This design was run with a modified .lib file in place of the original IHP SG13G2 PDK's. Gate delays, capacitances and power were changed (see the excerpt below), so these are not the results of the original IHP SG13G2. The PDK's .lef, .gds and wire RC files are unchanged.

[config.mk]
export PLATFORM = ihp-sg13g2
export DESIGN_NAME = alu_seq
export DESIGN_NICKNAME = d
export VERILOG_FILES = /design/src/rtl/alu_pkg.sv /design/src/rtl/alu_bcd_digit.sv /design/src/rtl/alu_seq.sv
export SDC_FILE = /design/constraint.sdc
export NUM_CORES = 1
export LEC_CHECK = 0
export BUFFER_PORTS_ARGS = -buffer_cell sg13g2_buf_1
export CAP_MARGIN = 15
export CORE_MARGIN = 25
export CORE_UTILIZATION = 60
export CTS_BUF_LIST = sg13g2_buf_8
export DETAILED_ROUTE_END_ITERATION = 12
export LIB_FILES = /design/modified/sg13g2_stdcell_typ_1p20V_25C.lib
export PLACE_DENSITY = 0.76
export SYNTH_ARGS = -nofsm -noshare
export SYNTH_HDL_FRONTEND = slang
export SYNTH_SLANG_ARGS = --single-unit
[constraint.sdc]
create_clock -name clk -period 2.4 [get_ports clk]
set_clock_uncertainty 0.05 [all_clocks]
set_input_delay 0.24 -clock clk [delete_from_list [all_inputs] [get_ports clk]]
set_output_delay 0.24 -clock clk [all_outputs]
set_load 0.05 [all_outputs]
[src/rtl/alu_pkg.sv]
// rtl/alu_pkg.sv - shared types, flag indices and masks for alu_seq
package alu_pkg;

  typedef enum logic [3:0] {
    ADC = 4'd0, SBC = 4'd1, ORA = 4'd2, EOR = 4'd3, AND = 4'd4,
    ASL = 4'd5, LSR = 4'd6, ROL = 4'd7, ROR = 4'd8, CMP = 4'd9
  } op_t;

  typedef enum logic [1:0] {IDLE, BCD, DONE} state_t;

  // Bit positions inside the {n,v,z,c,hc} flag and write-enable vectors
  localparam int FN = 4;
  localparam int FV = 3;
  localparam int FZ = 2;
  localparam int FC = 1;
  localparam int FH = 0;

  localparam logic [4:0] WE_ALL = 5'b11111;
  localparam logic [4:0] WE_NZ  = 5'b10100;
  localparam logic [4:0] WE_NZC = 5'b10110;

  function automatic logic is_arith(input op_t o);
    return (o == ADC) || (o == SBC);
  endfunction

endpackage

[src/rtl/alu_bcd_digit.sv]
// rtl/alu_bcd_digit.sv - one BCD digit add/subtract with decimal correction
module alu_bcd_digit (
  input  logic [3:0] ad,
  input  logic [3:0] bd,
  input  logic       cin,
  input  logic       sub,
  output logic [3:0] s,
  output logic       cout
);

  logic [4:0] w_sum;
  logic [4:0] w_dif;

  assign w_sum = {1'b0, ad} + {1'b0, bd} + {4'b0000, cin};
  // Five-bit difference: bit 4 set means the digit went negative (borrow)
  assign w_dif = {1'b0, ad} - {1'b0, bd} - {4'b0000, ~cin};

  always_comb begin
    s    = 4'h0;
    cout = 1'b0;
    if (sub) begin
      if (w_dif[4]) begin
        s    = w_dif[3:0] - 4'd6;
        cout = 1'b0;
      end else begin
        s    = w_dif[3:0];
        cout = 1'b1;
      end
    end else begin
      if (w_sum > 5'd9) begin
        s    = w_sum[3:0] + 4'd6;
        cout = 1'b1;
      end else begin
        s    = w_sum[3:0];
        cout = 1'b0;
      end
    end
  end

endmodule

[src/rtl/alu_seq.sv]
// rtl/alu_seq.sv - registered 6502-style ALU with iterative BCD ADC/SBC
module alu_seq
  import alu_pkg::*;
#(
  parameter int WIDTH = 8
) (
  input  logic             clk,
  input  logic             rst_n,
  input  logic             in_valid,
  output logic             in_ready,
  input  op_t              op,
  input  logic [WIDTH-1:0] a,
  input  logic [WIDTH-1:0] b,
  input  logic             ci,
  input  logic             dec,
  output logic             out_valid,
  input  logic             out_ready,
  output logic [WIDTH-1:0] y,
  output logic             n,
  output logic             v,
  output logic             z,
  output logic             c,
  output logic             hc,
  output logic [4:0]       flag_we
);

  localparam int NDIG = WIDTH / 4;
  localparam int IW   = $clog2(NDIG);
  localparam int M    = WIDTH - 1;

  state_t           r_state;
  logic             r_in_ready, r_out_valid;
  logic [WIDTH-1:0] r_a, r_b, r_y;
  logic [4:0]       r_flags, r_flag_we;
  logic [IW-1:0]    r_idx;
  logic             r_sub, r_carry, r_v, r_hc;

  logic [WIDTH:0]   w_add, w_sub, w_cmp;
  logic             w_v_add, w_v_sub;
  logic [WIDTH-1:0] w_y, w_nz_src, w_dec_y;
  logic             w_c, w_v, w_hc;
  logic [4:0]       w_we, w_flags;
  logic [3:0]       w_ad, w_bd, w_s;
  logic             w_cout, w_last;

  assign w_add   = {1'b0, a} + {1'b0, b}  + (WIDTH+1)'(ci);
  assign w_sub   = {1'b0, a} + {1'b0, ~b} + (WIDTH+1)'(ci);
  assign w_cmp   = {1'b0, a} + {1'b0, ~b} + (WIDTH+1)'(1'b1);
  assign w_v_add = ~(a[M] ^ b[M]) & (a[M] ^ w_add[M]);
  assign w_v_sub =  (a[M] ^ b[M]) & (a[M] ^ w_sub[M]);

  always_comb begin
    w_y  = '0;
    w_c  = 1'b0;
    w_v  = 1'b0;
    w_hc = 1'b0;
    w_we = 5'b00000;
    case (op)
      ADC: begin w_y = w_add[M:0]; w_c = w_add[WIDTH]; w_v = w_v_add;
                 w_hc = w_add[4] ^ a[4] ^ b[4]; w_we = WE_ALL; end
      SBC: begin w_y = w_sub[M:0]; w_c = w_sub[WIDTH]; w_v = w_v_sub;
                 w_hc = w_sub[4] ^ a[4] ^ ~b[4]; w_we = WE_ALL; end
      ORA: begin w_y = a | b; w_we = WE_NZ; end
      EOR: begin w_y = a ^ b; w_we = WE_NZ; end
      AND: begin w_y = a & b; w_we = WE_NZ; end
      ASL: begin w_y = {a[M-1:0], 1'b0}; w_c = a[M]; w_we = WE_NZC; end
      LSR: begin w_y = {1'b0, a[M:1]};   w_c = a[0]; w_we = WE_NZC; end
      ROL: begin w_y = {a[M-1:0], ci};   w_c = a[M]; w_we = WE_NZC; end
      ROR: begin w_y = {ci, a[M:1]};     w_c = a[0]; w_we = WE_NZC; end
      CMP: begin w_y = a; w_c = w_cmp[WIDTH]; w_we = WE_NZC; end
      default: ;
    endcase
    // Compare reports n/z of the difference while passing A through
    w_nz_src = (op == CMP) ? w_cmp[M:0] : w_y;
  end

  assign w_flags = {w_nz_src[M], w_v, ~|w_nz_src, w_c, w_hc};

  assign w_ad   = r_a[{r_idx, 2'b00} +: 4];
  assign w_bd   = r_b[{r_idx, 2'b00} +: 4];
  assign w_last = (r_idx == IW'(NDIG - 1));

  alu_bcd_digit u_digit (
    .ad   (w_ad),
    .bd   (w_bd),
    .cin  (r_carry),
    .sub  (r_sub),
    .s    (w_s),
    .cout (w_cout)
  );

  always_comb begin
    w_dec_y = r_y;
    w_dec_y[{r_idx, 2'b00} +: 4] = w_s;
  end

  always_ff @(posedge clk) begin
    if (!rst_n) begin
      r_state     <= IDLE;
      r_in_ready  <= 1'b1;
      r_out_valid <= 1'b0;
      r_y         <= '0;
      r_flags     <= 5'b00000;
      r_flag_we   <= 5'b00000;
      r_a         <= '0;
      r_b         <= '0;
      r_idx       <= '0;
      r_sub       <= 1'b0;
      r_carry     <= 1'b0;
      r_v         <= 1'b0;
      r_hc        <= 1'b0;
    end else begin
      case (r_state)
        IDLE: if (in_valid) begin
          r_in_ready <= 1'b0;
          if (dec && is_arith(op)) begin
            r_a     <= a;
            r_b     <= b;
            r_sub   <= (op == SBC);
            r_carry <= ci;
            r_v     <= (op == SBC) ? w_v_sub : w_v_add;
            r_idx   <= '0;
            r_y     <= '0;
            r_state <= BCD;
          end else begin
            r_y         <= w_y;
            r_flags     <= w_flags & w_we;
            r_flag_we   <= w_we;
            r_out_valid <= 1'b1;
            r_state     <= DONE;
          end
        end
        BCD: begin
          r_y     <= w_dec_y;
          r_carry <= w_cout;
          if (r_idx == '0) r_hc <= w_cout;
          if (w_last) begin
            // Digit 0 was handled in an earlier cycle, so r_hc already holds its carry
            r_flags     <= {w_dec_y[M], r_v, ~|w_dec_y, w_cout, r_hc};
            r_flag_we   <= WE_ALL;
            r_out_valid <= 1'b1;
            r_state     <= DONE;
          end else begin
            r_idx <= r_idx + 1'b1;
          end
        end
        DONE: if (out_ready) begin
          r_out_valid <= 1'b0;
          r_in_ready  <= 1'b1;
          r_state     <= IDLE;
        end
        default: r_state <= IDLE;
      endcase
    end
  end

  assign in_ready  = r_in_ready;
  assign out_valid = r_out_valid;
  assign y         = r_y;
  assign n         = r_flags[FN];
  assign v         = r_flags[FV];
  assign z         = r_flags[FZ];
  assign c         = r_flags[FC];
  assign hc        = r_flags[FH];
  assign flag_we   = r_flag_we;

endmodule

[ihp-sg13g2_excerpts/config.mk]
# Some lines of ihp-sg13g2/config.mk
# The design's config.mk overrides what is set with ?=.
export DONT_USE_CELLS += \
sg13g2_lgcp_1 \
sg13g2_sighold \
sg13g2_slgcp_1 \
sg13g2_dfrbp_2
export IO_PLACER_V ?= Metal2
export IO_PLACER_H ?= Metal3
export CORE_MARGIN ?= 17.5
export PLACE_DENSITY ?= 0.65
export MIN_ROUTING_LAYER    ?= Metal2
export MAX_ROUTING_LAYER    ?= Metal5
[ihp-sg13g2_excerpts/tech.lef]
# Some lines of ihp-sg13g2/lef/sg13g2_tech.lef
LAYER Metal1
  TYPE ROUTING ;
  DIRECTION HORIZONTAL ;
  PITCH 0.42 ;
  WIDTH 0.16 ;
END Metal1
LAYER Metal2
  TYPE ROUTING ;
  DIRECTION VERTICAL ;
  PITCH 0.48 ;
  WIDTH 0.20 ;
END Metal2
LAYER Metal3
  TYPE ROUTING ;
  DIRECTION HORIZONTAL ;
  PITCH 0.42 ;
  WIDTH 0.20 ;
END Metal3
LAYER Metal4
  TYPE ROUTING ;
  DIRECTION VERTICAL ;
  PITCH 0.48 ;
  WIDTH 0.20 ;
END Metal4
LAYER Metal5
  TYPE ROUTING ;
  DIRECTION HORIZONTAL ;
  PITCH 0.42 ;
  WIDTH 0.20 ;
END Metal5
# Some lines of ihp-sg13g2/lef/sg13g2_stdcell.lef
SITE CoreSite
  CLASS CORE ;
  SIZE 0.48 BY 3.78 ;
END CoreSite
[ihp-sg13g2_excerpts/setRC.tcl]
# Some lines of ihp-sg13g2/setRC.tcl
# Resistance in kohm and capacitance in pF, per um of wire. Final timing uses extracted values instead.
set_layer_rc -layer Metal2 -resistance 2.53519E-03 -capacitance 1.69121E-04
set_layer_rc -layer Metal3 -resistance 1.54329E-03 -capacitance 1.82832E-04
set_layer_rc -layer Metal4 -resistance 6.31424E-04 -capacitance 1.66454E-04
set_layer_rc -layer Metal5 -resistance 6.84051E-04 -capacitance 8.57431E-05
set_wire_rc -signal -resistance 2.07259E-03 -capacitance 1.73072E-04
set_wire_rc -clock -resistance 2.48603E-03 -capacitance 1.44812E-04
[ihp-sg13g2_excerpts/modified/cells.lib]
/* modified .lib: these are not the original PDK's values */
/* An excerpt, not the whole library; the values are the modified ones that the flow read. Cells:
   for some kinds of gate, the type with the most instances after synthesis of the first run. Some
   cells of the worst setup path after synthesis of the first run are included. Delay tables are
   given for some arcs of that path, cut to the rows and columns near its slews and loads. Of an
   arc's conditions, only those that set its delay on the path are kept. Further tables are
   examples, with their first few index points only. Everything else is left out. */
/* /design/modified/sg13g2_stdcell_typ_1p20V_25C.lib (modified) */
library (sg13g2_stdcell_typ_1p20V_25C) {
  delay_model : table_lookup;
  capacitive_load_unit (1,pf);
  leakage_power_unit : "1pW";
  time_unit : "1ns";
  voltage_unit : "1V";
  nom_voltage : 1.2;
  power_lut_template (POWER_7x7ds1) {
    variable_1 : input_transition_time;
    variable_2 : total_output_net_capacitance;
  }
  lu_table_template (TIMING_DELAY_7x7ds1) {
    variable_1 : input_net_transition;
    variable_2 : total_output_net_capacitance;
  }
  power_lut_template (passive_POWER_7x1ds1) {
    variable_1 : input_transition_time;
  }
  cell (sg13g2_a21oi_1) {
    area : 9.072;
    cell_leakage_power : 93.8711;
    pin (Y) {
      direction : "output";
      function : "!((A1*A2)+B1)";
      internal_power () {
        related_pin : "B1";
        rise_power (POWER_7x7ds1) {
          index_1 ("0.0186, 0.0966");
          index_2 ("0.001, 0.0234, 0.039");
          values ( \
            "0.00200635, 0.00240666, 0.00236973", \
            "0.00195317, 0.00218401, 0.00222698" \
          );
        }
      }
    }
    pin (A1) {
      direction : "input";
      capacitance : 0.00226044;
    }
    pin (A2) {
      direction : "input";
      capacitance : 0.00228712;
    }
    pin (B1) {
      direction : "input";
      capacitance : 0.00215872;
    }
  }
  cell (sg13g2_a21oi_2) {
    area : 14.5152;
    pin (Y) {
      direction : "output";
      function : "!((A1*A2)+B1)";
      timing () {
        related_pin : "A2";
        timing_sense : negative_unate;
        timing_type : combinational;
        cell_fall (TIMING_DELAY_7x7ds1) {
          index_1 ("0.0966, 0.174");
          index_2 ("0.001, 0.0468");
          values ( \
            "0.0570214, 0.145509", \
            "0.0719084, 0.172291" \
          );
        }
      }
    }
    pin (A1) {
      direction : "input";
      capacitance : 0.00435978;
    }
    pin (A2) {
      direction : "input";
      capacitance : 0.00456021;
    }
    pin (B1) {
      direction : "input";
      capacitance : 0.00423008;
    }
  }
  cell (sg13g2_a221oi_1) {
    area : 14.5152;
    pin (Y) {
      direction : "output";
      function : "!((A1*A2)+(B1*B2)+C1)";
      timing () {
        related_pin : "B2";
        timing_sense : negative_unate;
        timing_type : combinational;
        when : "(A1 * !A2 * B1 * !C1)";
        cell_rise (TIMING_DELAY_7x7ds1) {
          index_1 ("0.0186, 0.0966, 0.174");
          index_2 ("0.001, 0.0234, 0.039");
          values ( \
            "0.0890889, 0.254727, 0.368647", \
            "0.113102, 0.2802, 0.394396", \
            "0.130716, 0.302403, 0.416738" \
          );
        }
      }
      timing () {
        related_pin : "C1";
        timing_sense : negative_unate;
        timing_type : combinational;
        when : "(!A1 * !A2 * B1 * !B2)";
        cell_rise (TIMING_DELAY_7x7ds1) {
          index_1 ("0.0186, 0.0966, 0.174");
          index_2 ("0.001, 0.0234");
          values ( \
            "0.0504934, 0.189145", \
            "0.0740637, 0.215949", \
            "0.0907124, 0.242565" \
          );
        }
      }
    }
    pin (A1) {
      direction : "input";
      capacitance : 0.00222491;
    }
    pin (A2) {
      direction : "input";
      capacitance : 0.00225185;
    }
    pin (B1) {
      direction : "input";
      capacitance : 0.0021934;
    }
    pin (B2) {
      direction : "input";
      capacitance : 0.00226544;
    }
    pin (C1) {
      direction : "input";
      capacitance : 0.00214193;
    }
  }
  cell (sg13g2_and2_1) {
    area : 9.072;
    cell_leakage_power : 141.738;
    pin (X) {
      direction : "output";
      function : "(A*B)";
      timing () {
        related_pin : "A";
        timing_sense : positive_unate;
        timing_type : combinational;
        cell_rise (TIMING_DELAY_7x7ds1) {
          index_1 ("0.0186, 0.0966, 0.174");
          index_2 ("0.001, 0.0234, 0.039");
          values ( \
            "0.0444193, 0.0905049, 0.119786", \
            "0.0659864, 0.112724, 0.141954", \
            "0.0801394, 0.127431, 0.156812" \
          );
        }
      }
    }
    pin (A) {
      direction : "input";
      capacitance : 0.00180522;
    }
    pin (B) {
      direction : "input";
      capacitance : 0.00180065;
    }
  }
  cell (sg13g2_buf_1) {
    area : 7.2576;
    cell_leakage_power : 58.468;
    pin (X) {
      direction : "output";
      function : "A";
    }
    pin (A) {
      direction : "input";
      capacitance : 0.00226339;
    }
  }
  cell (sg13g2_buf_16) {
    area : 45.36;
    pin (X) {
      direction : "output";
      function : "A";
      timing () {
        related_pin : "A";
        timing_sense : positive_unate;
        timing_type : combinational;
        cell_fall (TIMING_DELAY_7x7ds1) {
          index_1 ("0.0186, 0.0966");
          index_2 ("0.001, 0.3744, 0.624");
          values ( \
            "0.0391362, 0.0803272, 0.102493", \
            "0.0620973, 0.104091, 0.126202" \
          );
        }
      }
    }
    pin (A) {
      direction : "input";
      capacitance : 0.0170499;
    }
  }
  cell (sg13g2_dfrbpq_1) {
    area : 48.9888;
    cell_leakage_power : 398.202;
    pin (Q) {
      direction : "output";
      function : "IQ";
      timing () {
        related_pin : "CLK";
        timing_sense : non_unate;
        timing_type : rising_edge;
        cell_rise (TIMING_DELAY_7x7ds1) {
          index_1 ("0.0186, 0.0966");
          index_2 ("0.001, 0.0234, 0.039");
          values ( \
            "0.107855, 0.152874, 0.182762", \
            "0.133779, 0.179194, 0.209162" \
          );
        }
      }
    }
    pin (CLK) {
      direction : "input";
      capacitance : 0.00216035;
      internal_power () {
        rise_power (passive_POWER_7x1ds1) {
          index_1 ("0.0186, 0.0966, 0.174");
          values ( \
            "0.0130352, 0.0125794, 0.0126105" \
          );
        }
      }
    }
    pin (D) {
      direction : "input";
      capacitance : 0.0011073;
    }
    pin (RESET_B) {
      direction : "input";
      capacitance : 0.00396759;
    }
    ff (IQ,IQN) {
      clear : "RESET_B'";
      clocked_on : "CLK";
      next_state : "D";
    }
  }
  cell (sg13g2_inv_1) {
    area : 5.4432;
    cell_leakage_power : 42.2121;
    pin (Y) {
      direction : "output";
      function : "!(A)";
      timing () {
        related_pin : "A";
        timing_sense : negative_unate;
        timing_type : combinational;
        cell_rise (TIMING_DELAY_7x7ds1) {
          index_1 ("0.0186, 0.0966");
          index_2 ("0.001, 0.0234");
          values ( \
            "0.0191252, 0.0789541", \
            "0.0370451, 0.118462" \
          );
        }
      }
    }
    pin (A) {
      direction : "input";
      capacitance : 0.00220794;
    }
  }
  cell (sg13g2_mux2_1) {
    area : 18.144;
    cell_leakage_power : 243.876;
    pin (X) {
      direction : "output";
      function : "(!S*A0)+(S*A1)";
      timing () {
        related_pin : "A0";
        timing_sense : positive_unate;
        timing_type : combinational;
        cell_rise (TIMING_DELAY_7x7ds1) {
          index_1 ("0.0186, 0.0966");
          index_2 ("0.001, 0.0234, 0.039");
          values ( \
            "0.0513233, 0.0972002, 0.126037", \
            "0.0743939, 0.120487, 0.149386" \
          );
        }
      }
    }
    pin (A0) {
      direction : "input";
      capacitance : 0.00208541;
    }
    pin (A1) {
      direction : "input";
      capacitance : 0.00216346;
    }
    pin (S) {
      direction : "input";
      capacitance : 0.00378773;
    }
  }
  cell (sg13g2_nand2_1) {
    area : 7.2576;
    cell_leakage_power : 63.3716;
    pin (Y) {
      direction : "output";
      function : "!(A*B)";
    }
    pin (A) {
      direction : "input";
      capacitance : 0.00213559;
    }
    pin (B) {
      direction : "input";
      capacitance : 0.00220381;
    }
  }
  cell (sg13g2_nand3_1) {
    area : 9.072;
    pin (Y) {
      direction : "output";
      function : "!(A*B*C)";
      timing () {
        related_pin : "C";
        timing_sense : negative_unate;
        timing_type : combinational;
        cell_fall (TIMING_DELAY_7x7ds1) {
          index_1 ("0.0186, 0.0966");
          index_2 ("0.001, 0.0234");
          values ( \
            "0.0348622, 0.117433", \
            "0.0505647, 0.136495" \
          );
        }
      }
    }
    pin (A) {
      direction : "input";
      capacitance : 0.00213103;
    }
    pin (B) {
      direction : "input";
      capacitance : 0.00222702;
    }
    pin (C) {
      direction : "input";
      capacitance : 0.00220459;
    }
  }
  cell (sg13g2_nor2_1) {
    area : 7.2576;
    cell_leakage_power : 72.9727;
    pin (Y) {
      direction : "output";
      function : "!(A+B)";
    }
    pin (A) {
      direction : "input";
      capacitance : 0.00197644;
    }
    pin (B) {
      direction : "input";
      capacitance : 0.00189739;
    }
  }
  cell (sg13g2_nor4_1) {
    area : 10.8864;
    pin (Y) {
      direction : "output";
      function : "!(A+B+C+D)";
      timing () {
        related_pin : "C";
        timing_sense : negative_unate;
        timing_type : combinational;
        cell_fall (TIMING_DELAY_7x7ds1) {
          index_1 ("0.0966, 0.174");
          index_2 ("0.001, 0.0234, 0.039");
          values ( \
            "0.0361026, 0.0779806, 0.100632", \
            "0.0465174, 0.10006, 0.126261" \
          );
        }
      }
    }
    pin (A) {
      direction : "input";
      capacitance : 0.00194139;
    }
    pin (B) {
      direction : "input";
      capacitance : 0.00195195;
    }
    pin (C) {
      direction : "input";
      capacitance : 0.00193201;
    }
    pin (D) {
      direction : "input";
      capacitance : 0.00184118;
    }
  }
  cell (sg13g2_o21ai_1) {
    area : 9.072;
    cell_leakage_power : 116.509;
    pin (Y) {
      direction : "output";
      function : "!((A1+A2)*B1)";
      timing () {
        related_pin : "A1";
        timing_sense : negative_unate;
        timing_type : combinational;
        cell_rise (TIMING_DELAY_7x7ds1) {
          index_1 ("0.0186, 0.0966");
          index_2 ("0.001, 0.0234, 0.039");
          values ( \
            "0.0367628, 0.122995, 0.182041", \
            "0.0524416, 0.140818, 0.20002" \
          );
        }
      }
      internal_power () {
        related_pin : "B1";
        rise_power (POWER_7x7ds1) {
          index_1 ("0.0186, 0.0966, 0.174");
          index_2 ("0.001, 0.0234");
          values ( \
            "0.00160531, 0.00209212", \
            "0.00145993, 0.00186839", \
            "0.00160048, 0.00173127" \
          );
        }
      }
    }
    pin (A1) {
      direction : "input";
      capacitance : 0.00286582;
    }
    pin (A2) {
      direction : "input";
      capacitance : 0.00283951;
    }
    pin (B1) {
      direction : "input";
      capacitance : 0.00272819;
    }
  }
  cell (sg13g2_or2_1) {
    area : 9.072;
    cell_leakage_power : 73.5328;
    pin (X) {
      direction : "output";
      function : "(A+B)";
    }
    pin (A) {
      direction : "input";
      capacitance : 0.00199969;
    }
    pin (B) {
      direction : "input";
      capacitance : 0.00186067;
    }
  }
  cell (sg13g2_or3_1) {
    area : 12.7008;
    pin (X) {
      direction : "output";
      function : "(A+B+C)";
      timing () {
        related_pin : "C";
        timing_sense : positive_unate;
        timing_type : combinational;
        cell_rise (TIMING_DELAY_7x7ds1) {
          index_1 ("0.0186, 0.0966");
          index_2 ("0.001, 0.0234");
          values ( \
            "0.0406076, 0.0882158", \
            "0.066706, 0.114961" \
          );
        }
      }
    }
    pin (A) {
      direction : "input";
      capacitance : 0.00210133;
    }
    pin (B) {
      direction : "input";
      capacitance : 0.00204738;
    }
    pin (C) {
      direction : "input";
      capacitance : 0.00194649;
    }
  }
  cell (sg13g2_tiehi) {
    area : 7.2576;
    cell_leakage_power : 52.2595;
    pin (L_HI) {
      direction : "output";
      function : "1";
    }
  }
  cell (sg13g2_xnor2_1) {
    area : 14.5152;
    cell_leakage_power : 136.337;
    pin (Y) {
      direction : "output";
      function : "!(A^B)";
      timing () {
        related_pin : "A";
        timing_sense : non_unate;
        timing_type : combinational;
        cell_rise (TIMING_DELAY_7x7ds1) {
          index_1 ("0.0186, 0.0966, 0.174");
          index_2 ("0.001, 0.0234, 0.039");
          values ( \
            "0.0310058, 0.106257, 0.157518", \
            "0.0467045, 0.124592, 0.176061", \
            "0.0564569, 0.140429, 0.192343" \
          );
        }
      }
    }
    pin (A) {
      direction : "input";
      capacitance : 0.00399147;
    }
    pin (B) {
      direction : "input";
      capacitance : 0.0036127;
    }
  }
}
# results with the modified .lib
### Cells and area after synthesis of the first run, for the excerpt's cell types

Instances and area
* nor2_1: count 84, area 609.6 um^2
* a21oi_1: count 71, area 644.1 um^2
* o21ai_1: count 70, area 635.0 um^2
* buf_1: count 66, area 479.0 um^2
* nand2_1: count 57, area 413.7 um^2
* dfrbpq_1: count 41, area 2008.5 um^2
* mux2_1: count 34, area 616.9 um^2
* and2_1: count 29, area 263.1 um^2
* inv_1: count 26, area 141.5 um^2
* nand3_1: count 25, area 226.8 um^2
* a221oi_1: count 23, area 333.8 um^2
* xnor2_1: count 22, area 319.3 um^2
* nor4_1: count 11, area 119.8 um^2
* or2_1: count 11, area 99.8 um^2
* or3_1: count 7, area 88.9 um^2
* buf_16: count 1, area 45.4 um^2
* a21oi_2: count 1, area 14.5 um^2
* tiehi: count 1, area 7.3 um^2
* types not in the excerpt (15): count 171, area 1819.0 um^2
* all cells: count 751, area 8886.1 um^2

### Worst setup path after synthesis of the first run, arc by arc

OpenSTA, ideal clock, no wires.

* kind: input -> register
* input arrival: 0.2400 ns

Arcs
* buf_16: timing arc A -> X, edges fall -> fall, input slew 0.0000 ns, load 0.0218 pF, arc delay 0.0360 ns
* nand2b_2: timing arc A_N -> Y, edges fall -> fall, input slew 0.0121 ns, load 0.0092 pF, arc delay 0.0608 ns
* a221oi_1: timing arc B2 -> Y, edges fall -> rise, input slew 0.0263 ns, load 0.0088 pF, arc delay 0.1494 ns
* nor4_1: timing arc C -> Y, edges rise -> fall, input slew 0.1482 ns, load 0.0021 pF, arc delay 0.0454 ns
* a221oi_1: timing arc C1 -> Y, edges fall -> rise, input slew 0.0279 ns, load 0.0109 pF, arc delay 0.1147 ns
* a21oi_2: timing arc A2 -> Y, edges rise -> fall, input slew 0.1689 ns, load 0.0037 pF, arc delay 0.0768 ns
* nor4_2: timing arc B -> Y, edges fall -> rise, input slew 0.0404 ns, load 0.0110 pF, arc delay 0.1058 ns
* a21o_1: timing arc B1 -> X, edges rise -> rise, input slew 0.0936 ns, load 0.0023 pF, arc delay 0.0744 ns
* nand3_1: timing arc C -> Y, edges rise -> fall, input slew 0.0218 ns, load 0.0022 pF, arc delay 0.0400 ns
* a221oi_1: timing arc B2 -> Y, edges fall -> rise, input slew 0.0301 ns, load 0.0020 pF, arc delay 0.1002 ns
* or3_1: timing arc C -> X, edges rise -> rise, input slew 0.0796 ns, load 0.0011 pF, arc delay 0.0612 ns

* arrival time: 1.1047 ns
* data required time: 2.2717 ns
* setup slack: 1.1670 ns

# results with the modified .lib
==> flow_summary_export.csv, run 1 <==
group,metric,value,unit
pwr,p_leak,277.5,nW
finish,area_delta_synth_final,6.921,%
clocking,cts_resized,0,
global_routing,antenna_found_initial,0,
synthesis,synth.area.top_cells,"dfrbpq_1, a21oi_1, o21ai_1",
worst_setup_path,cp-end-kind,"register",
pwr,ir_drop,6319,uV
finish,num-fill-cells,796,
synthesis,synth_warnings,1,
finish,drive_above_1_share,1.574,%
global_routing,overflow,0,
hold_path,hold_depth,2,
synthesis,ys_ff_latch,41,
synthesis,yosysMostFrequentCell,"nor2_1",
finish,final_cell_area,0.009502,sq mm
timing,final-max-slew-violation-count,0,
global_routing,grt_pass1_wl,33.57,mm
route,route.vias.total,5600,
finish,nets,847,
pwr,switchingPower,0.0004421,W
timing,hold_viol,0,
timing,fanout_violations,0,
floorplan,die_w,171.7,microns
pwr,pwr-share-comb,21.7,%
timing,max_freq,0.6776,GHz
place,pre_cts_ws,0.8343,ns
clocking,cts.sinks,41,
outcome,status,"finished clean",
synthesis,syn_inst,751,
global_routing,grt_pass1_vias,5280,
synthesis,yosys-top-cells-count,"nor2_1, a21oi_1, o21ai_1",
timing,final.setup.worst_slack,0.9243,ns
route,wl,20.90,mm
global_routing,track_usage,9.721,%
clocking,cts.path.max_buffers,2,
place,dp_hpwl,17.15,mm
synthesis,seq_area_frac_synth,22.60,%
global_routing,grtUsagemetal4,0.5262,%
worst_setup_path,cp-start-kind,"input port",
clocking,cts_tree,"built",
synthesis,synth.distinct_cells,33,
finish,fin_util,67.04,%
synthesis,synth_area,0.008887,sq mm
finish,num_antenna_cells,0,
place,io_buffers,45,
worst_setup_path,cp.arrival,1.45,ns
hold_path,hold_start,"r_flags[0]",
floorplan,die_h,171.7,microns
run,max_cap_viol_count,0,
floorplan,die-area,0.02948,sq mm
route,firstDrtPassIters,5,
worst_setup_path,r2r_cells,11,
route,drc,0,
worst_setup_path,cp.required,2.37,ns
floorplan,pin_count,46,
floorplan,start_util,62.70,%
floorplan,core,0.01417,sq mm
clocking,clkTransAtPathRegs,0.02,ns
pwr,p_sw_share,21.48,%
clocking,cts_made_buffers,9,
pwr,p_int,0.001616,W
place,dpl_cell_area,0.009252,sq mm
timing,rsz0062_at_grt,"no",
route,drtAntennaViolNets,0,
global_routing,metal2_usage,25.05,%
synthesis,postSynthAreaPerCell,11.83,sq um
clocking,cts_root_buffer,"buf_8",
timing,setup_viol,0,
worst_setup_path,reg2reg_slack,0.97,ns
route,drt_iter0_drc,533,
pwr,power.total,0.002058,W
timing,worst_slew_pin_slew,0.2365,ns
timing,fin_crit_sh,61.49,%
route,wl_per_cell,25.30,microns
timing,finalCriticalPeriod,1.476,ns
hold_path,hold_class,"register to register",
hold_path,worstHoldEndpoint,"r_flags[0]",
clocking,postCtsSetupRepairBufs,0,
floorplan,num_rows,31,
synthesis,synth_top_flop_cell,"dfrbpq_1",
place,globalplace.congestion,0.5386,
route,vias_per_cell,6.780,
synthesis,synth_top_area_share,22.60,%
clocking,htreeDepth,3,
worst_setup_path,worstSetupPathType,"input port to register",
clocking,clkLatencyLatePin,0.10,ns
synthesis,synth_area_leader_cell,"dfrbpq_1",
clocking,ctsHoldBuffers,0,
worst_setup_path,timing.rr.end,"r_flags[2]",
timing,worst_slew_margin_rel,90.57,%
floorplan,tapCellCount,0,
pwr,seq_power_share,55.9,%
worst_setup_path,crit_fanout,8,
worst_setup_path,rr_startpoint,"r_idx",
global_routing,grt_busiest_layer,"Metal2",
pwr,pwr-share-clk,22.4,%
global_routing,metal3_usage,14.53,%
timing,tns,0,ns
pwr,power_density,216.6,mW/mm^2
global_routing,grt_max_degree,9,
-- registers in the layout, indices dropped and copies added, names as in the netlist --
name       cells
r_state        2
r_carry        1
in_ready       1
r_a            8
flag_we        3
out_valid      1
r_flags        5
r_idx          1
r_hc           1
y              8
r_sub          1
r_v            1
r_b            8
-- layer usage --
layer	share of wire [%]	routed length, microns	vias to the layer above
Metal5	0.019	4	-
Metal4	7.0	1461	2
Metal3	43	9015	282
Metal2	50	10420	2566
Metal1	-	-	2750
-- power by group through the flow --
stage                     Sequential (W)  Combinational (W)  Clock, W
after floorplan                  0.00119           0.000305         0
after global placement           0.00115           0.000429         0
after detailed placement         0.00116           0.000437         0
after CTS                        0.00115           0.000438  0.000470
after global routing             0.00115           0.000488  0.000496
final                            0.00115           0.000447  0.000462
-- worst max-delay path by stage --
| stage | startpoint | end | slack [ns] |
|---|---|---|---|
| 2_1_floorplan | a[1] | r_flags[2] | 1.17 |
| 3_3_place_gp | b[1] | r_flags[2] | 0.88 |
| 3_5_place_dp | b[1] | r_flags[2] | 0.83 |
| 4_1_cts | b[1] | r_flags[2] | 0.94 |
| 5_1_grt | b[1] | r_flags[2] | 0.85 |
| 6_report | b[1] | r_flags[2] | 0.92 |
-- final cells by class --
class	instances	area, sq um	share of cell area [%]
clock buffer	9	212.3	2.234
clock inverter	7	38.10	0.4010
inverter	27	148.8	1.566
multi-input combinational	607	6115	64.35
sequential	41	2009	21.14
tie	41	297.6	3.132
timing repair buffer	94	682.2	7.180
-- metrics by stage --
step	cells	hold slack [ns]
6_report	826	0.1387
5_1_grt	826	0.1459
4_1_cts	826	0.1371
3_5_place_dp	810	0.1338
3_3_place_gp	810	0.1359
2_1_floorplan	791	0.1408
-- layout by cell type, fill, tap and decap left out --
cell type,n
inv_1,33
a21oi_1,71
nor4_1,11
nand2b_2,1
xor2_1,11
nand3b_1,6
buf_8,9
and2_1,29
o21ai_1,70
tiehi,41
nand2b_1,32
a221oi_1,23
nor3_1,31
nand4_1,8
nor2_1,84
nand3_1,25
nor4_2,1
a21o_1,12
a21oi_2,1
inv_2,1
mux2_1,34
nand2_1,57
a22oi_1,23
and4_1,7
buf_1,94
dfrbpq_1,41
xnor2_1,22
or3_1,7
nor2b_1,24
and3_1,6
or2_1,11
-- worst max-delay path, stage by stage --
cell      delay [ns]
buf_1           0.03
buf_1           0.10
nand2b_2        0.05
a21oi_1         0.17
o21ai_1         0.07
a221oi_1        0.21
a21oi_2         0.09
nor4_2          0.14
a21o_1          0.10
nand3_1         0.06
a221oi_1        0.11
or3_1           0.07
-- logic make-up (layout without fill, tap and decap cells) --
family / count (synthesis) / in the layout / synth area share (%)
flip-flops: 41 / 41 / 22.60
multiplexers: 34 / 34 / 6.942
buffers and inverters: 102 / 137 / 8.515
AND/OR/NAND/NOR: 340 / 340 / 33.63
AO/OA/AOI/OAI: 200 / 200 / 22.84
XOR/XNOR: 33 / 33 / 5.390
other: 1 / 41 / 0.08167
No activity file was read; power rests on OpenSTA's default activity.
==> run 2, diff against run 1 <==
Clock period 2.4 ns to 1.55 ns, I/O delays scaled along.
# results with the modified .lib
==> flow_summary_export.csv, run 2 (synthesized netlist as in run 1, its figures left out) <==
group,metric,value,unit
floorplan,tapCellCount,0,
global_routing,grt_max_degree,9,
finish,num_antenna_cells,0,
clocking,cts_root_buffer,"buf_8",
global_routing,track_usage,9.697,%
timing,max_freq,0.7030,GHz
timing,finalCriticalPeriod,1.422,ns
timing,worst_slew_margin_rel,89.42,%
floorplan,die_w,171.7,microns
timing,worst_slew_pin_slew,0.2654,ns
route,wl_per_cell,25.31,microns
clocking,cts.path.max_buffers,2,
timing,setup_viol,0,
worst_setup_path,crit_start,"b[2]",
global_routing,overflow,0,
finish,final_common_cell,"buf_1",
clocking,cts_made_buffers,9,
timing,hold_viol,0,
route,drtAntennaViolNets,0,
clocking,clkLatencyLatePin,0.10,ns
worst_setup_path,worstSetupPathType,"input port to register",
route,drc,0,
worst_setup_path,cp.arrival,1.39,ns
worst_setup_path,cp-start-kind,"input port",
worst_setup_path,crit_fanout,5,
worst_setup_path,cp-end-kind,"register",
finish,drive_above_1_share,1.685,%
run,max_cap_viol_count,0,
finish,area_delta_synth_final,7.411,%
floorplan,pin_count,46,
route,route.vias.total,5676,
hold_path,hold_class,"input port to register",
pwr,p_leak,279.0,nW
global_routing,grt_pass1_wl,33.48,mm
floorplan,die-area,0.02948,sq mm
clocking,cts.sinks,41,
floorplan,start_util,62.70,%
timing,final-max-slew-violation-count,0,
floorplan,num_rows,31,
clocking,postCtsSetupRepairBufs,0,
timing,fin_crit_sh,91.77,%
timing,tns,0,ns
place,globalplace.congestion,0.5331,
route,firstDrtPassIters,5,
finish,ff_latch_area,0.002009,sq mm
place,io_buffers,45,
finish,final_cell_area,0.009546,sq mm
floorplan,die_h,171.7,microns
clocking,cts_resized,0,
worst_setup_path,rr_startpoint,"r_idx",
clocking,ctsHoldBuffers,0,
route,drt_iter0_drc,480,
finish,num-fill-cells,781,
hold_path,hold_start,"out_ready",
route,vias_per_cell,6.830,
finish,multi_input_area,0.006115,sq mm
global_routing,antenna_found_initial,0,
global_routing,grt_pass1_vias,5267,
floorplan,core,0.01417,sq mm
clocking,clkTransAtPathRegs,0.02,ns
finish,layout_common_cells,"buf_1, nor2_1, a21oi_1",
place,dpl_cell_area,0.009295,sq mm
place,dp_hpwl,17.26,mm
outcome,status,"finished clean",
pwr,power_density,334.1,mW/mm^2
timing,rsz0062_at_grt,"no",
clocking,cts_tree,"built",
route,wl,21.04,mm
timing,fanout_violations,0,
pwr,ir_drop,10460,uV
clocking,htreeDepth,3,
finish,nets,852,
worst_setup_path,cp.required,1.52,ns
==> run 2: final timing paths <==
check                                  end  slack (ns)  cells past startpoint
worst max-delay path            r_flags[2]        0.13                     11
worst min-delay path             out_valid        0.14                      2
worst max register to register  r_flags[2]        0.28                     11
worst min register to register  r_flags[0]        0.14                      2
==> run 2: final cells by class <==
cell class / count / area share (%)
Clock buffer: 9 / 2.224
Clock inverter: 7 / 0.3992
Inverter: 27 / 1.559
Multi-Input combinational cell: 607 / 64.06
Sequential cell: 41 / 21.04
Tie cell: 41 / 3.117
Timing Repair Buffer: 99 / 7.603
==> run 2: power by group <==
part	switching (W)	internal, W	total [W]
Sequential	0.0000219	0.00176	0.00178
Combinational	0.000395	0.000301	0.000696
Clock	0.000269	0.000443	0.000712
==> run 2: worst max-delay path: stages <==
cell and delay [ns]:
buf_1 0.06, inv_1 0.08, a221oi_1 0.26, nor4_1 0.06
a221oi_1 0.15, a21oi_2 0.08, nor4_2 0.13, a21o_1 0.11
nand3_1 0.06, a221oi_1 0.18, or3_1 0.08
==> run 2: per-stage QoR <==
stage,setup WS [ns],std cells,util [%],hold slack [ns],total power [W]
after floorplan,0.4021,791,-,0.1408,0.002312
after global placement,0.06913,815,65.58,0.1362,0.002455
after detailed placement,0.03277,815,65.58,0.1355,0.002470
after CTS,0.1461,831,67.35,0.1288,0.003185
after global routing,0.03863,831,67.35,0.1359,0.003312
final,0.1275,831,67.35,0.1365,0.003189
==> run 2: per-layer routing <==
| layer | vias up | wire length [microns] | global-route usage, % | part of all wire, % |
|---|---|---|---|---|
| Metal2 | 2574 | 10190 | 25.16 | 48 |
| Metal5 | - | 69 | 0 | 0.33 |
| Metal3 | 332 | 9027 | 14.32 | 43 |
| Metal4 | 10 | 1751 | 0.5726 | 8.3 |
| Metal1 | 2760 | - | - | - |
==> run 3, diff against run 2 <==
Settings changed: CELL_PAD_IN_SITES_DETAIL_PLACEMENT set to 0, CELL_PAD_IN_SITES_GLOBAL_PLACEMENT set to 1, CORE_UTILIZATION 60 to 48, PLACE_DENSITY 0.76 to 0.8.
# results with the modified .lib
==> flow_summary_export.csv, run 3 (synthesized netlist as in run 1, its figures left out) <==
group,metric,value,unit
global_routing,grt_busiest_layer,"Metal2",
floorplan,core,0.01791,sq mm
timing,finalCriticalPeriod,1.371,ns
floorplan,num_rows,35,
pwr,p_int,0.002504,W
finish,nets,854,
clocking,cts_root_buffer,"buf_8",
finish,area_delta_synth_final,7.493,%
place,globalplace.congestion,0.5175,
clocking,htreeDepth,3,
floorplan,tapCellCount,0,
worst_setup_path,crit_fanout,8,
worst_setup_path,crit_family,"simple AND/OR/NAND/NOR gates",
floorplan,pin_count,46,
clocking,cts_made_buffers,9,
floorplan,die_w,186.1,microns
timing,final-max-slew-violation-count,0,
floorplan,die-area,0.03462,sq mm
worst_setup_path,cp-end-kind,"register",
clocking,cts_resized,0,
worst_setup_path,crit_path_max_incr_delay,0.16,ns
worst_setup_path,cp.required,1.52,ns
timing,worst_slew_pin_slew,0.3064,ns
pwr,seq_power_share,55.7,%
route,drtAntennaViolNets,0,
global_routing,antenna_found_initial,0,
pwr,p_sw_share,21.73,%
place,dp_hpwl,18.00,mm
timing,tns,0,ns
worst_setup_path,crit_buf_inv,3,
route,vias_per_cell,6.612,
pwr,ir_drop,3635,uV
floorplan,die_h,186.1,microns
run,max_cap_viol_count,0,
clocking,postCtsSetupRepairBufs,0,
global_routing,metal3_usage,12.97,%
finish,num_antenna_cells,0,
finish,drive_above_1_share,1.561,%
worst_setup_path,cpMostUsedCell,"buf_1",
place,io_buffers,45,
clocking,ctsHoldBuffers,0,
clocking,clkTransAtPathRegs,0.02,ns
worst_setup_path,cp.arrival,1.34,ns
global_routing,grtUsagemetal4,0.2887,%
finish,layout_common_cells,"buf_1, nor2_1, a21oi_1",
route,drt_iter0_drc,451,
pwr,switchingPower,0.0006953,W
global_routing,grt_max_degree,9,
worst_setup_path,cp_slowest_cell,"dfrbpq_1",
pwr,power_density,335.0,mW/mm^2
finish,final_common_cell,"buf_1",
clocking,cts.path.max_buffers,2,
worst_setup_path,cp-start-kind,"register",
clocking,cts.sinks,41,
timing,rsz0062_at_grt,"no",
route,drc,0,
route,wl_per_cell,26.30,microns
outcome,status,"finished clean",
global_routing,grt_pass1_vias,5288,
route,wl,21.91,mm
clocking,cts_tree,"built",
timing,setup_viol,0,
global_routing,track_usage,8.476,%
worst_setup_path,cp_cell_sequence,"buf_1, buf_1, o21ai_1, nor4_1, or3_1, mux2_1, mux2_1, a221oi_1, nand3_1, nor4_1, buf_1, or3_1",
timing,hold_viol,0,
timing,worst_hold_slack,0.1200,ns
hold_path,hold_class,"input port to register",
route,firstDrtPassIters,5,
global_routing,grt_pass1_wl,34.13,mm
timing,worst_slew_margin_rel,87.78,%
pwr,pwr-share-comb,21.8,%
timing,fanout_violations,0,
worst_setup_path,worstSetupPathType,"register to register",
pwr,p_leak,481.9,nW
clocking,clkLatencyLatePin,0.10,ns
floorplan,start_util,49.63,%
timing,fin_crit_sh,88.43,%
pwr,pwr-share-clk,22.5,%
timing,max_freq,0.7296,GHz
global_routing,overflow,0,
global_routing,metal2_usage,21.61,%
route,route.vias.total,5508,
-- run 3: worst register-to-register path: cells and delay by family (launching register included) --
family	cells	stage delay, ns
buffers and inverters	3	0.22
flip-flops	1	0.16
AO/OA/AOI/OAI	2	0.23
AND/OR/NAND/NOR	5	0.45
multiplexers	2	0.18
-- run 3: worst paths after layout --
| kind | start | cells after the start | to | slack [ns] |
|---|---|---|---|---|
| worst min register to register | flag_we[1] | 2 | flag_we[1] | 0.14 |
| worst max-delay path | r_idx | 12 | r_flags[2] | 0.18 |
| worst max register to register | r_idx | 12 | r_flags[2] | 0.18 |
| worst min-delay path | out_ready | 2 | out_valid | 0.12 |
-- run 3: per-layer routing --
layer	share of wire [%]	vias up	wire length [microns]
Metal1	-	2757	-
Metal2	50	2550	10860
Metal3	44	201	9692
Metal4	6.2	0	1350
Metal5	0	-	0
-- run 3: cell type report --
cell class / count / area (sq um)
Fill cell: 1100 / 8355
Multi-Input combinational cell: 607 / 6115
Sequential cell: 41 / 2009
Timing Repair Buffer: 101 / 733.0
Tie cell: 41 / 297.6
Clock buffer: 9 / 212.3
Inverter: 27 / 148.8
Clock inverter: 7 / 38.10
-- run 3: power by group through the flow --
| stage | registers [W] | logic, W | clock network [W] |
|---|---|---|---|
| floorplan | 0.00184 | 0.000473 | 0 |
| global placement | 0.00179 | 0.000683 | 0 |
| detailed placement | 0.00179 | 0.000687 | 0 |
| CTS | 0.00178 | 0.000690 | 0.000733 |
| global route | 0.00179 | 0.000763 | 0.000770 |
| finish | 0.00178 | 0.000698 | 0.000721 |
-- run 3: through the flow --
step	util [%]	setup WS (ns)	std cells	instance area, sq um	power, W
after global routing	53.34	0.07678	833	9553	0.003318
after floorplan	-	0.4021	791	9177	0.002312
after CTS	53.34	0.2011	833	9553	0.003204
final	53.34	0.1793	833	9553	0.003200
after detailed placement	51.95	0.1381	817	9302	0.002478
after global placement	51.95	0.1487	817	9302	0.002472
